[config.mk]
export PLATFORM = asap7
export DESIGN_NAME = uart_rx_param
export DESIGN_NICKNAME = d
export VERILOG_FILES = /design/src/rtl/uart_rx_param.sv
export SDC_FILE = /design/constraint.sdc
export NUM_CORES = 1
export LEC_CHECK = 0
export ABC_AREA = 1
export ABC_CLOCK_PERIOD_IN_PS = 546
export BUFFER_PORTS_ARGS = -buffer_cell BUFx2_ASAP7_75t_R
export CORE_MARGIN = 1.5
export CORE_UTILIZATION = 59
export CORNER = WC
export DETAILED_ROUTE_END_ITERATION = 8
export HOLD_SLACK_MARGIN = 12.0
export PLACE_DENSITY_LB_ADDON = 0.3
export RECOVER_POWER = 50
export SYNTH_ARGS = -nofsm -noshare
export SYNTH_HDL_FRONTEND = slang
export SYNTH_SLANG_ARGS = --single-unit
[constraint.sdc]
# times in ps, capacitances in fF
create_clock -name clk -period 546 [get_ports clk]
set_input_delay 109.2 -clock clk [delete_from_list [all_inputs] [get_ports clk]]
set_output_delay 109.2 -clock clk [all_outputs]
set_load 2 [all_outputs]
[src/rtl/uart_rx_param.sv]
// Oversampling UART receiver: 2-of-3 mid-bit voting, optional parity, 1-2 stop bits,
// and a single-word holding register drained through a valid/ready handshake.
module uart_rx_param #(
    parameter int CLK_DIV    = 2,
    parameter int OVERSAMPLE = 16,
    parameter int DATA_BITS  = 8,
    parameter int PARITY     = 0,
    parameter int STOP_BITS  = 1
) (
    input  logic                 clk,
    input  logic                 reset,
    input  logic                 rx,
    output logic [DATA_BITS-1:0] data,
    output logic                 valid,
    input  logic                 ready,
    output logic                 parity_err,
    output logic                 frame_err,
    output logic                 overrun,
    output logic [2:0]           state_dbg
);
    // valid/ready: a word moves on any rising clk edge with both high; until then valid
    // stays high and data/flags stay stable. ready while valid is low is ignored.
    localparam int DIV_W  = (CLK_DIV > 1) ? $clog2(CLK_DIV) : 1;
    localparam int TICK_W = $clog2(OVERSAMPLE);
    localparam int BIT_W  = $clog2(DATA_BITS);
    localparam logic [DIV_W-1:0]  DIV_MAX  = DIV_W'(CLK_DIV - 1);
    localparam logic [TICK_W-1:0] TICK_MAX = TICK_W'(OVERSAMPLE - 1);
    localparam logic [TICK_W-1:0] MID_LO   = TICK_W'(OVERSAMPLE / 2 - 1);
    localparam logic [TICK_W-1:0] MID      = TICK_W'(OVERSAMPLE / 2);
    localparam logic [TICK_W-1:0] MID_HI   = TICK_W'(OVERSAMPLE / 2 + 1);
    localparam logic [BIT_W-1:0]  BIT_LAST = BIT_W'(DATA_BITS - 1);
    localparam logic              STOP_LAST = 1'(STOP_BITS - 1);

    typedef enum logic [2:0] {
        S_IDLE      = 3'd0,
        S_START     = 3'd1,
        S_DATA      = 3'd2,
        S_PARITY    = 3'd3,
        S_STOP      = 3'd4,
        S_WAIT_HIGH = 3'd5
    } state_t;

    state_t                state_q, state_d;
    logic                  rx_meta_q, rxs_q, rxs_prev_q;
    logic [DIV_W-1:0]      div_q, div_d;
    logic [TICK_W-1:0]     tick_q, tick_d;
    logic [BIT_W-1:0]      bit_q, bit_d;
    logic                  stop_q, stop_d;
    logic                  s0_q, s0_d, s1_q, s1_d;
    logic [DATA_BITS-1:0]  shift_q, shift_d;
    logic                  par_q, par_d;
    logic                  fe_acc_q, fe_acc_d;
    logic                  last_stop_q, last_stop_d;
    logic                  commit_q, commit_d;
    logic [DATA_BITS-1:0]  data_q, data_d;
    logic                  valid_q, valid_d, perr_q, perr_d, ferr_q, ferr_d, ovr_q, ovr_d;
    logic                  tick, vote, vote_now, bit_done, par_calc;

    always_ff @(posedge clk or negedge reset) begin
        if (!reset) begin
            state_q     <= S_IDLE;
            rx_meta_q   <= 1'b1;
            rxs_q       <= 1'b1;
            rxs_prev_q  <= 1'b1;
            div_q       <= '0;
            tick_q      <= '0;
            bit_q       <= '0;
            stop_q      <= 1'b0;
            s0_q        <= 1'b1;
            s1_q        <= 1'b1;
            shift_q     <= '0;
            par_q       <= 1'b0;
            fe_acc_q    <= 1'b0;
            last_stop_q <= 1'b1;
            commit_q    <= 1'b0;
            data_q      <= '0;
            valid_q     <= 1'b0;
            perr_q      <= 1'b0;
            ferr_q      <= 1'b0;
            ovr_q       <= 1'b0;
        end else begin
            state_q     <= state_d;
            rx_meta_q   <= rx;
            rxs_q       <= rx_meta_q;
            rxs_prev_q  <= rxs_q;
            div_q       <= div_d;
            tick_q      <= tick_d;
            bit_q       <= bit_d;
            stop_q      <= stop_d;
            s0_q        <= s0_d;
            s1_q        <= s1_d;
            shift_q     <= shift_d;
            par_q       <= par_d;
            fe_acc_q    <= fe_acc_d;
            last_stop_q <= last_stop_d;
            commit_q    <= commit_d;
            data_q      <= data_d;
            valid_q     <= valid_d;
            perr_q      <= perr_d;
            ferr_q      <= ferr_d;
            ovr_q       <= ovr_d;
        end
    end

    // Ticks are counted from the start edge, so tick OVERSAMPLE-1 closes each bit.
    always_comb begin
        tick     = (state_q != S_IDLE) && (div_q == DIV_MAX);
        vote     = (s0_q & s1_q) | (s0_q & rxs_q) | (s1_q & rxs_q);
        vote_now = tick && (tick_q == MID_HI);
        bit_done = tick && (tick_q == TICK_MAX);

        state_d     = state_q;
        div_d       = (div_q == DIV_MAX) ? '0 : div_q + 1'b1;
        tick_d      = tick_q;
        bit_d       = bit_q;
        stop_d      = stop_q;
        s0_d        = s0_q;
        s1_d        = s1_q;
        shift_d     = shift_q;
        par_d       = par_q;
        fe_acc_d    = fe_acc_q;
        last_stop_d = last_stop_q;
        commit_d    = 1'b0;

        if (tick) tick_d = (tick_q == TICK_MAX) ? '0 : tick_q + 1'b1;
        if (tick && tick_q == MID_LO) s0_d = rxs_q;
        if (tick && tick_q == MID) s1_d = rxs_q;

        case (state_q)
            S_IDLE: begin
                div_d  = '0;
                tick_d = '0;
                if (rxs_prev_q && !rxs_q) begin
                    state_d = S_START;
                    bit_d   = '0;
                    stop_d  = 1'b0;
                end
            end
            S_START: begin
                if (vote_now && vote) begin
                    state_d = S_IDLE;
                    div_d   = '0;
                    tick_d  = '0;
                end else if (bit_done) begin
                    state_d = S_DATA;
                end
            end
            S_DATA: begin
                if (vote_now) shift_d = {vote, shift_q[DATA_BITS-1:1]};
                if (bit_done) begin
                    if (bit_q == BIT_LAST) begin
                        bit_d    = '0;
                        stop_d   = 1'b0;
                        fe_acc_d = 1'b0;
                        state_d  = (PARITY != 0) ? S_PARITY : S_STOP;
                    end else begin
                        bit_d = bit_q + 1'b1;
                    end
                end
            end
            S_PARITY: begin
                if (vote_now) par_d = vote;
                if (bit_done) begin
                    state_d  = S_STOP;
                    stop_d   = 1'b0;
                    fe_acc_d = 1'b0;
                end
            end
            S_STOP: begin
                if (commit_q) begin
                    state_d = last_stop_q ? S_IDLE : S_WAIT_HIGH;
                    if (last_stop_q) begin
                        div_d  = '0;
                        tick_d = '0;
                    end
                end else begin
                    if (vote_now) begin
                        if (!vote) fe_acc_d = 1'b1;
                        last_stop_d = vote;
                        if (stop_q == STOP_LAST) commit_d = 1'b1;
                    end
                    if (bit_done) stop_d = stop_q + 1'b1;
                end
            end
            S_WAIT_HIGH: begin
                if (rxs_q) begin
                    state_d = S_IDLE;
                    div_d   = '0;
                    tick_d  = '0;
                end
            end
            default: state_d = S_IDLE;
        endcase
    end

    always_comb begin
        par_calc = 1'b0;
        if (PARITY == 1) par_calc = ^shift_q ^ par_q;
        if (PARITY == 2) par_calc = ~(^shift_q ^ par_q);

        data_d  = data_q;
        valid_d = valid_q;
        perr_d  = perr_q;
        ferr_d  = ferr_q;
        ovr_d   = ovr_q;
        if (commit_q) begin
            if (!valid_q || ready) begin
                data_d  = shift_q;
                perr_d  = par_calc;
                ferr_d  = fe_acc_q;
                valid_d = 1'b1;
                if (valid_q) ovr_d = 1'b0;
            end else begin
                ovr_d = 1'b1;
            end
        end else if (valid_q && ready) begin
            valid_d = 1'b0;
            ovr_d   = 1'b0;
        end
    end

    assign data       = data_q;
    assign valid      = valid_q;
    assign parity_err = perr_q;
    assign frame_err  = ferr_q;
    assign overrun    = ovr_q;
    assign state_dbg  = state_q;
endmodule

==> flow_results.org, run 1 <==
** CTS
- Total of cells resized after clock tree synthesis :: 0
- At the later pin of the worst-skew pair, clock insertion delay measures 81 ps.
- After clock tree synthesis, the clock-pin slew on the worst setup and hold paths is 53 ps.
- Cts bufs inserted :: 5
- TritonCTS built the clock tree.
- Post-CTS timing repair inserted 0 buffers for setup.
- Clock Root Buffer :: BUFx2_ASAP7_75t_R
- Number of sinks handled by clock tree synthesis :: 39
- Max Root-Sink Buffers :: 2
- Number of buffers added to fix hold violations after cts :: 0
- In this run the number of H-tree levels came out at 2.

** Timing
- Max Transition Viols Final :: 0
- The count of endpoints failing hold in the final timing report came to 0.
- Dividing the final minimum period by the clock period gives 89.4%.
- Pin slew with the least headroom to its limit :: 236 ps
- The worst pin sits at a relative slew slack of 26.2%.
- Final setup TNS :: 0 ps
- Setup clock skew after layout :: 9.10 ps
- For the finished layout, the period the worst path requires is 488 ps.
- Setup violations remaining at the end of the flow were counted as 0.
- Derived from the worst setup path, the maximum achievable clock frequency is 2050 MHz.
- RSZ-0062 raised after global routing :: no

** Synth
- Sequential element share of the synthesized area :: 49.4%
- The netlist uses 28 different library cells.
- Summed over all instances, the cell type with the most area after synthesis is DFFASRHQNx1_ASAP7_75t_R.
- Synth top area cells :: DFFASRHQNx1_ASAP7_75t_R 49%, NOR2x1_ASAP7_75t_R 8.8%, NAND2x1_ASAP7_75t_R 7.0%
- Post-synthesis instance area :: 29.9 um^2
- In the synthesized netlist, the number of instances is 216.
- Synthesis-stage register bit count :: 39
- Dividing the synthesized area by the synthesized cell count gives 0.139 um^2.
- For this run, the number of Yosys warnings is 1.
- The share of synthesized area in the top cell type comes to 49.4%.

** Route
- Vias per cell :: 5.81
- Routed Wire Length :: 451 um
- Via count :: 1881
- Routed len/inst :: 1.39 um
- The detailed router finished its first iteration with 38 violations.
- Before antenna repair, the detailed router went through 2 iterations.
- In the routed design, unresolved DRC markers number 0.
- The detail route stage leaves a number of antenna-violating nets equal to 0.

** Power and ir drop
- Dividing total power by cell area gives a power density of 3720 mW/mm^2.
- IR analysis of the VDD net gives a maximum drop of 1.07 mV.
- P_leak :: 355 nW
- Internal :: 0.0760 mW
- Switching share of power :: 40.5%
- In this run the power spent charging and discharging nets is 0.0519 mW.
- In this run, the combinational gates consume 32.0% of the power.
- Sequential cells burn 39.2% of the power.
- Clock power share :: 28.8%

** GRT
- Entering global routing, the biggest net connects 24 pins.
- The via count of the first global-routing pass is 1753.
- Overall global routing resource usage :: 5.92%
- Overflow after GRT :: 0
- The first global-routing pass estimated 781 um of wire.

** Setup path
- Worst Setup Start Kind :: flip-flop
- At the worst endpoint, the arrival time is 541 ps.
- The worst setup path is of the reg -> reg kind.
- The worst setup path is captured at a flip-flop.
- Data on the critical path is required at its endpoint by 599 ps.
- CP Max Fanout :: 6

** Cells and area
- From synthesis to final layout, the design area changed by 15.3%.
- Layout Utilization :: 72.3%
- Number of antenna diodes :: 0
- The library cells used most frequently in the layout, excluding fill and tap cells, are 39 x DFFASRHQNx1_ASAP7_75t_R, 39 x TIEHIx1_ASAP7_75t_R, 38 x INVx1_ASAP7_75t_R, 30 x NOR2x1_ASAP7_75t_R.
- Cells with a size suffix above 1 make up 17.5% of the layout.
- At the end of the flow, the number of nets in the layout was 277.

** Floorplanning
- Once the floorplan was initialized, standard cells occupied 62.7% of the core.
- Die Footprint :: 102 um^2
- IO Pins :: 19
- Area of the placeable core :: 47.7 um^2
- Die boundary width :: 10.1 um
- In this run the vertical extent of the chip is 10.1 um.
- Row count :: 25

** Placed design
- Detailed Place HPWL :: 359 um
- In this run the tool buffered the top-level ports with 17 buffer cells.
- Routability-driven placement finished with a final weighted congestion of 0.534.

** Worst hold path
- The path class of the tightest hold or removal check is in -> reg.

** Run
- Max-cap viol count :: 0

** Run status
- The flow ran to the end, and the final reports show no timing, DRC or antenna violations.
## worst max-delay path, stage by stage, from the launching register on
cell and delay (ps):
DFFASRHQNx1_ASAP7_75t_R 144, NAND2x2_ASAP7_75t_R 46, OAI21x1_ASAP7_75t_R 59, INVx1_ASAP7_75t_R 39, NAND2x1_ASAP7_75t_R 39, NOR2x1_ASAP7_75t_R 38
AND2x2_ASAP7_75t_R 46, NOR2x1_ASAP7_75t_R 15, OA21x2_ASAP7_75t_R 34
## through the flow
step	setup slack (ps)	instances	cell area [um^2]	total power, mW	hold slack, ps
floorplan	118	254	31.6	0.0867	66.4
global placement	77.2	316	33.8	0.0923	67.5
detailed placement	66.0	316	33.8	0.0926	68.6
CTS	60.0	324	34.5	0.129	18.1
global route	41.5	324	34.5	0.133	12.5
finish	58.1	324	34.5	0.128	21.0
## registers in the layout (all words and copies together) (netlist names)
name / flops
s0_q: 1
frame_err: 1
fe_acc_q: 1
commit_q: 1
bit_q: 3
valid: 1
last_stop_q: 1
data: 8
shift_q: 8
rxs_prev_q: 1
overrun: 1
div_q: 1
tick_q: 4
state_dbg: 3
stop_q: 1
rx_meta_q: 1
rxs_q: 1
s1_q: 1
## kinds of logic after synthesis
| logic type | share of synthesized area [%] |
|---|---|
| buf+inv | 8.13 |
| other cells | 0.292 |
| simple gates | 24.5 |
| flops | 49.4 |
| fa+ha+maj | 0.438 |
| compound gates | 17.2 |
## metal layers
metal / global-route usage, % / vias to the layer above / wire length [um]
M6: 0 / 0 / 0
M3: 12.7 / 84 / 241
M7: 0 / - / 0
M4: 1.97 / 18 / 28
M2: 12.3 / 1042 / 170
M1: - / 737 / -
M5: 1.58 / 0 / 11
## final timing paths
| check | from | endpoint | slack (ps) | cells past startpoint |
|---|---|---|---|---|
| min | rx | rx_meta_q | 21 | 1 |
| max | state_dbg[1] | tick_q[3] | 58 | 8 |
| min in group asynchronous | reset | shift_q[3] | 45 | 1 |
| max in group asynchronous | reset | overrun | 353 | 2 |
| max reg2reg | state_dbg[1] | tick_q[3] | 58 | 8 |
| min reg2reg | rx_meta_q | rxs_q | 67 | 1 |
## synthesized netlist by cell type
| cell type | n |
|---|---|
| DFFASRHQNx1_ASAP7_75t_R | 39 |
| INVx1_ASAP7_75t_R | 38 |
| NOR2x1_ASAP7_75t_R | 30 |
| NAND2x1_ASAP7_75t_R | 24 |
| AO21x1_ASAP7_75t_R | 22 |
| OAI21x1_ASAP7_75t_R | 13 |
| AND3x1_ASAP7_75t_R | 9 |
| AOI21x1_ASAP7_75t_R | 6 |
| OA21x2_ASAP7_75t_R | 6 |
| AND2x2_ASAP7_75t_R | 5 |
| BUFx2_ASAP7_75t_R | 3 |
| AND2x4_ASAP7_75t_R | 2 |
| INVx2_ASAP7_75t_R | 2 |
| NAND2x2_ASAP7_75t_R | 2 |
| NAND3x1_ASAP7_75t_R | 2 |
| AO31x2_ASAP7_75t_R | 1 |
| AOI211x1_ASAP7_75t_R | 1 |
| BUFx3_ASAP7_75t_R | 1 |
| BUFx5_ASAP7_75t_R | 1 |
| BUFx6f_ASAP7_75t_R | 1 |
| INVx4_ASAP7_75t_R | 1 |
| MAJx2_ASAP7_75t_R | 1 |
| NOR2x2_ASAP7_75t_R | 1 |
| NOR3x1_ASAP7_75t_R | 1 |
| OR2x2_ASAP7_75t_R | 1 |
| OR3x1_ASAP7_75t_R | 1 |
| TIEHIx1_ASAP7_75t_R | 1 |
| TIELOx1_ASAP7_75t_R | 1 |
## area by class of cell
type,count,area (um^2)
clock buffer,7,0.642
clock inverter,1,0.0875
fill,274,13.2
inverter,41,1.87
multi-input combinational,128,12.6
sequential,39,14.8
tap,50,1.46
tie,40,1.75
timing repair buffer,18,1.31
## power groups by stage
| stage | clock network (mW) | logic (mW) | registers (mW) |
|---|---|---|---|
| final | 0.0370 | 0.0410 | 0.0502 |
| after global routing | 0.0392 | 0.0433 | 0.0504 |
| after CTS | 0.0375 | 0.0410 | 0.0502 |
| after detailed placement | 0 | 0.0409 | 0.0517 |
| after global placement | 0 | 0.0406 | 0.0517 |
| after floorplan | 0 | 0.0354 | 0.0513 |
No activity file was read; power rests on OpenSTA's default activity.
==> inputs of run 2 (changes only) <==
--- a/config.mk
+++ b/config.mk
@@ -15,6 +15,7 @@
 export HOLD_SLACK_MARGIN = 12.0
 export PLACE_DENSITY_LB_ADDON = 0.3
 export RECOVER_POWER = 50
+export REMOVE_ABC_BUFFERS = 1
 export SYNTH_ARGS = -nofsm -noshare
 export SYNTH_HDL_FRONTEND = slang
 export SYNTH_SLANG_ARGS = --single-unit
==> run 2 against run 1 <==
Global-route usage up 0.23 points. Non-clock buffer count is 1 higher. Critical path type unchanged. Sequential share of layout area decreased by 0.090 points.
==> flow_results.org, run 2 (same netlist as run 1, synthesis figures left out) <==
** Worst hold path
- Class of the worst hold path :: in -> reg
- The worst hold path begins at rx.

** Floorplanning
- Area of the placeable core :: 47.7 um^2 (unchanged)
- The horizontal extent of the die came to 10.1 um (unchanged).
- Row count :: 25 (unchanged)
- The area of the die is 102 um^2 (unchanged).
- Vert. Die Dim :: 10.1 um (unchanged)
- The initial core utilization is 62.7% (unchanged).
- IO Pins :: 19 (unchanged)

** GRT
- The global route total overflow is 0 (unchanged).
- The largest net degree at the start of global routing is 27 (+13%).
- Overall global routing resource usage :: 6.15% (+0.23 points)
- The via count of the first global-routing pass came to 1860 (+6.1%).
- The global-route wire length before repair was 814 um (+4.2%).

** Setup path
- FF-to-FF Start :: state_dbg[1]
- Tracing the worst setup path back leads to its startpoint at state_dbg[1].
- Worst Setup Start Kind :: flip-flop
- The worst setup path is of the reg -> reg kind.
- STA classifies the critical path endpoint as a flip-flop.
- The slack of the worst reg-to-reg path is 56 ps (-2 ps).
- The worst path arrival time was 544 ps (+3 ps).
- The largest fanout on the critical path was 6 (unchanged).
- The critical path required time was 600 ps (about the same).

** Route
- Routed Wire Length :: 458 um (+1.6%)
- Detailed-routing iteration count for the pre-antenna-repair pass :: 2 (unchanged)
- The vias after detailed routing was 1882 (+0.053%).
- Drt initial violations :: 20 (-47%)
- Routed len/inst :: 1.41 um (+1.2%)
- The number of design rule violations left after detail routing was 0 (unchanged).
- The number of routed nets with antenna violations came to 0 (unchanged).
- The via-per-instance ratio is 5.79 (-0.25%).

** Run status
- The run finished with clean final reports.

** Cells and area
- From synthesis to final layout, the design area changed by 15.6%.
- The area of combinational cells with multiple inputs was 12.6 um^2 (unchanged).
- The filler cell count in the final layout came to 273 (-0.36%).
- The count of antenna diodes in the layout came to 0 (unchanged).
- Area used by sequential logic in the layout :: 14.8 um^2 (unchanged)
- Final Net Count :: 278 (+0.36%)
- Layout Utilization :: 72.5% (+0.15 points)
- Leading cell types in the layout, fill and taps excluded :: 39 x DFFASRHQNx1_ASAP7_75t_R, 39 x TIEHIx1_ASAP7_75t_R, 38 x INVx1_ASAP7_75t_R, 30 x NOR2x1_ASAP7_75t_R, 25 x BUFx2_ASAP7_75t_R
- The fraction of layout instances using a drive strength above 1 came to 17.8% (+0.30 points).
- Number of standard cells in the final layout excluding fillers :: 325 (+0.31%)

** Placed design
- The number of cells in the design after placement came to 316 (unchanged).
- Final weighted congestion of routability-driven global placement :: 0.539 (+1.0%)
- The detailed placer's ending HPWL was 362 um (+0.81%).
- IO Port Bufs :: 17 (unchanged)

** Power and ir drop
- Largest vdd supply drop :: 1.18 mV (+10%)
- Switching share of power :: 40.6% (+0.12 points)
- The clock network fraction of design power was 28.8% (about the same).
- The static leakage is 356 nW (+0.27%).
- The logic gate share of total power came to 32.2% (+0.2 points).
- Final total power :: 0.129 mW (+0.31%)
- Power per Cell Area :: 3720 mW/mm^2 (+0.10%)
- Net Sw Power :: 0.0522 mW (+0.62%)
- Internal :: 0.0761 mW (+0.10%)
- The sequential group share of total power is 39.0% (-0.2 points).

** Timing
- Max Transition Viols Final :: 0 (unchanged)
- The total negative slack was 0 ps (unchanged).
- The transition time at the pin with the least slew margin came to 238 ps (+1.71 ps).
- Setup clock skew after layout :: 7.71 ps (-1.40 ps)
- RSZ-0062 raised after global routing :: no
- The final cycle utilization of the critical path was 89.7% (+0.33 points).
- Post-layout min period :: 490 ps (+1.82 ps)
- Finish-stage setup viols :: 0 (unchanged)
- FMAX :: 2040 MHz (-0.37%)
- The remaining max-slew budget at the tightest pin is 25.6% (-0.53 points).
- The count of endpoints failing hold in the final timing report came to 0 (unchanged).

** CTS
- TritonCTS clock tree :: done
- The clock buffer count from CTS was 5 (unchanged).
- The tree is rooted in a BUFx2_ASAP7_75t_R.
- The deepest clock path buffer count was 2 (unchanged).
- The number of resized instances in the post-cts repair step was 0 (unchanged).
- Clk pin slew, worst setup/hold paths :: 55 ps (about the same)
- CTS HTree Levels :: 2 (unchanged)
- Worst-skew pair later-pin latency :: 80 ps (about the same)
- The total clock sinks came to 39 (unchanged).

** Run
- Max-cap viol count :: 0 (unchanged)
run 2: cell types whose count changed in the layout (fill, tap and decap cells not counted):
cell / change
BUFx2_ASAP7_75t_R: +1
run 2: repair_timing:
item | in CTS | in global routing
endpoints found under the setup margin | 0 | 0
setup buffers | 0 | 0
hold endpoints to repair | 0 | 1
hold buffers | 0 | 1
run 2: power groups by stage:
stage	logic (mW)	clock network, mW	registers (mW)
2_1_floorplan	0.0352	0	0.0513
3_3_place_gp	0.0405	0	0.0517
3_5_place_dp	0.0412	0	0.0517
4_1_cts	0.0413	0.0377	0.0502
5_1_grt	0.0437	0.0394	0.0505
6_report	0.0414	0.0371	0.0502
run 2: metal layers:
metal,wire length [um],track usage [%],vias to the layer above
M7,0,0,-
M6,0,0,0
M5,11,1.96,0
M4,29,2.26,18
M3,243,12.9,79
M2,173,12.7,1046
M1,-,-,739
run 2: stage by stage:
stage	hold slack (ps)	worst slack, ps	cell area, um^2
after floorplan	66.4	93.6	31.0
after global placement	67.9	74.6	33.8
after detailed placement	70.1	64.3	33.8
after CTS	15.7	57.1	34.5
after global routing	38.2	37.2	34.6
final	46.2	56.3	34.6
run 2: worst max-delay path, stage by stage, from the launching register on:
cell	delay, ps
DFFASRHQNx1_ASAP7_75t_R	146
NAND2x2_ASAP7_75t_R	46
OAI21x1_ASAP7_75t_R	60
INVx1_ASAP7_75t_R	39
NAND2x1_ASAP7_75t_R	40
NOR2x1_ASAP7_75t_R	37
AND2x2_ASAP7_75t_R	46
NOR2x1_ASAP7_75t_R	15
OA21x2_ASAP7_75t_R	34
run 2: area by class of cell:
cell class	instances	area share, %
multi-input combinational	128	36.5
tap	50	4.21
timing repair buffer	19	4.00
inverter	41	5.39
tie	40	5.06
clock inverter	1	0.253
clock buffer	7	1.85
sequential	39	42.7
run 2: worst paths after layout:
path,to,cells after the start
hold / removal,rx_meta_q,2
hold reg to reg,rxs_q,1
setup reg to reg,tick_q[3],8
min in group asynchronous,tick_q[0],1
max in group asynchronous,stop_q,2
setup / recovery,tick_q[3],8
==> inputs of run 3 (changes only) <==
--- a/config.mk
+++ b/config.mk
@@ -9,8 +9,9 @@
 export ABC_CLOCK_PERIOD_IN_PS = 546
 export BUFFER_PORTS_ARGS = -buffer_cell BUFx2_ASAP7_75t_R
 export CORE_MARGIN = 1.5
-export CORE_UTILIZATION = 59
+export CORE_UTILIZATION = 61
 export CORNER = WC
+export CTS_BUF_LIST = BUFx8_ASAP7_75t_R
 export DETAILED_ROUTE_END_ITERATION = 8
 export HOLD_SLACK_MARGIN = 12.0
 export PLACE_DENSITY_LB_ADDON = 0.3
==> run 3 against run 2 <==
Register-to-register slack better by 9 ps. Critical endpoint unchanged. Power is 9.0% higher. Fmax is 1.9% higher.
==> flow_results.org, run 3 (same netlist as run 1, synthesis figures left out) <==
** Run status
- Outcome :: finished clean

** Timing
- The worst clock skew was 2.81 ps (-4.90 ps).
- The count of endpoints failing hold in the final timing report came to 0 (unchanged).
- Share of the clock period used by the worst path :: 88.0% (-1.6 points)
- Setup repair after global routing left no endpoint under its margin.
- The remaining max-slew budget at the tightest pin came to 26.9% (+1.3 points).
- Max Transition Viols Final :: 0 (unchanged)
- Worst Hold Slack :: 42.0 ps (-4.20 ps)
- Post-layout min period :: 481 ps (-8.97 ps)
- The number of setup violations in the final report came to 0 (unchanged).
- Pin slew with the least headroom to its limit :: 234 ps (-4.05 ps)
- The highest clock rate came to 2080 MHz (+1.9%).
- The final worst slack came to 65.3 ps (+8.97 ps).
- The total negative slack was 0 ps (unchanged).

** GRT
- Grt M3 use :: 12.4% (-0.56 points)
- Global routing M2 resource utilization :: 13.5% (+0.78 points)
- After global routing, the most crowded layer is M2.
- First-pass GRT wire length :: 789 um (-3.1%)
- Vias in the first global route :: 1742 (-6.3%)
- Largest net degree at the start of global routing :: 30 (+11%)
- The global route total overflow is 0 (unchanged).
- Grt M4 use :: 1.96% (-0.30 points)
- Overall global routing resource usage :: 6.08% (-0.075 points)

** Placed design
- Detailed Place HPWL :: 357 um (-1.3%)
- The placer congestion estimate came to 0.523 (-3.0%).
- IO Port Bufs :: 17 (unchanged)
- Worst slack, placed :: 68.2 ps (+3.87 ps)

** Worst hold path
- The startpoint identified for the worst hold timing path is rx.
- Depth of the worst hold-timing path :: 1 (-1)
- Class of the worst hold path :: in -> reg

** Route
- Vias per cell :: 5.83 (+0.74%)
- Routed len/inst :: 1.43 um (+1.2%)
- Post-route antenna net violation count :: 0 (unchanged)
- The routed wire length is 462 um (+0.87%).
- Via count :: 1890 (+0.43%)
- Residual DRC count :: 0 (unchanged)
- Drt initial violations :: 19 (-5.0%)
- The number of search-and-repair iterations in the first detailed-routing pass was 2 (unchanged).

** Setup path
- The critical path required time was 584 ps (-16 ps).
- CP Max Fanout :: 6 (unchanged)
- The worst setup path is launched from a flip-flop.
- Number of cells on the worst reg-to-reg path :: 8 (unchanged)
- Type of the worst setup path :: reg -> reg
- Tracing the worst setup path back leads to its startpoint at state_dbg[1].
- The worst path arrival time was 519 ps (-25 ps).
- FF-to-FF Start :: state_dbg[1]
- STA classifies the critical path endpoint as a flip-flop.

** Cells and area
- Synthesis-to-layout area growth :: 16.5%
- Leading cell types in the layout, fill and taps excluded :: 39 x INVx1_ASAP7_75t_R, 39 x DFFASRHQNx1_ASAP7_75t_R, 39 x TIEHIx1_ASAP7_75t_R, 30 x NOR2x1_ASAP7_75t_R, 24 x NAND2x1_ASAP7_75t_R
- Share of cells above drive strength 1 :: 17.2% (-0.66 points)
- Final Net Count :: 277 (-0.36%)
- The count of antenna diodes in the layout was 0 (unchanged).

** Floorplanning
- Vert. Die Dim :: 10.0 um (-1.2%)
- Die boundary width :: 10.0 um (-1.2%)
- IO Pins :: 19 (unchanged)
- The initial core utilization was 63.7% (+0.97 points).
- Area of the placeable core :: 47.0 um^2 (-1.5%)
- The area of the die came to 100 um^2 (-2.3%).
- The floorplan row count is 25 (unchanged).

** Run
- The number of maximum-capacitance constraint violations was 0 (unchanged).

** Power and ir drop
- The total power was 0.140 mW (+9.0%).
- The peak supply drop was 1.41 mV (+19%).
- P_leak :: 363 nW (+1.9%)
- Power per Cell Area :: 4020 mW/mm^2 (+8.1%)

** CTS
- Clock Root Buffer :: BUFx8_ASAP7_75t_R
- Worst-skew pair later-pin latency :: 67 ps (-13 ps)
- Number of sinks handled by clock tree synthesis :: 39 (unchanged)
- Cts bufs inserted :: 5 (unchanged)
- Postcts setup bufs :: 0 (unchanged)
- Clk pin slew, worst setup/hold paths :: 23 ps (-32 ps)
- The count of hold-fix buffers inserted at cts is 0 (unchanged).
- CTS HTree Levels :: 2 (unchanged)
- TritonCTS clock tree :: done
- The deepest clock path buffer count came to 2 (unchanged).
- Total of cells resized after clock tree synthesis :: 0 (unchanged)
## run 3: cell count changes in the layout (fill, tap and decap cells not counted), sizes merged
cell	delta
BUF	-3
INV	+2
## run 3: final timing paths
path / end / slack, ps
max: tick_q[3] / 65
min: rx_meta_q / 42
max reg2reg: tick_q[3] / 65
min reg2reg: rxs_q / 68
max in group asynchronous: fe_acc_q / 327
min in group asynchronous: data[0] / 78
## run 3: layout make-up
class                   instances  area [um^2]
clock buffers                   5        0.875
clock inverters                 3        0.190
fillers                       244         12.2
inverters                      41         1.87
multi-input cells             128         12.6
flip-flops and latches         39         14.8
well taps                      50         1.46
tie cells                      40         1.75
repair buffers                 18         1.31
## run 3: metal layers
layer  part of all wire, %  routed length (um)
M2                      39                 178
M3                      51                 234
M4                     7.6                  35
M5                     2.8                  13
M6                       0                   0
M7                       0                   0
## run 3: through the flow
step	instance area, um^2	instances	utilization [%]
after detailed placement	33.8	316	71.9
after global placement	33.8	316	71.9
after floorplan	31.0	248	-
final	34.9	324	74.1
after global routing	34.9	324	74.1
after CTS	34.9	324	74.1
## run 3: worst max-delay path, cell delays in order (launching register included)
cell                     delay (ps)
DFFASRHQNx1_ASAP7_75t_R         133
NAND2x2_ASAP7_75t_R              45
OAI21x1_ASAP7_75t_R              59
INVx1_ASAP7_75t_R                39
NAND2x1_ASAP7_75t_R              40
NOR2x1_ASAP7_75t_R               38
AND2x2_ASAP7_75t_R               47
NOR2x1_ASAP7_75t_R               15
OA21x2_ASAP7_75t_R               34
## run 3: where the power goes
group,switching (mW),leakage (nW),internal [mW]
registers,0.00294,84.8,0.0476
clock network,0.0225,19.0,0.0258
logic,0.0275,259,0.0134
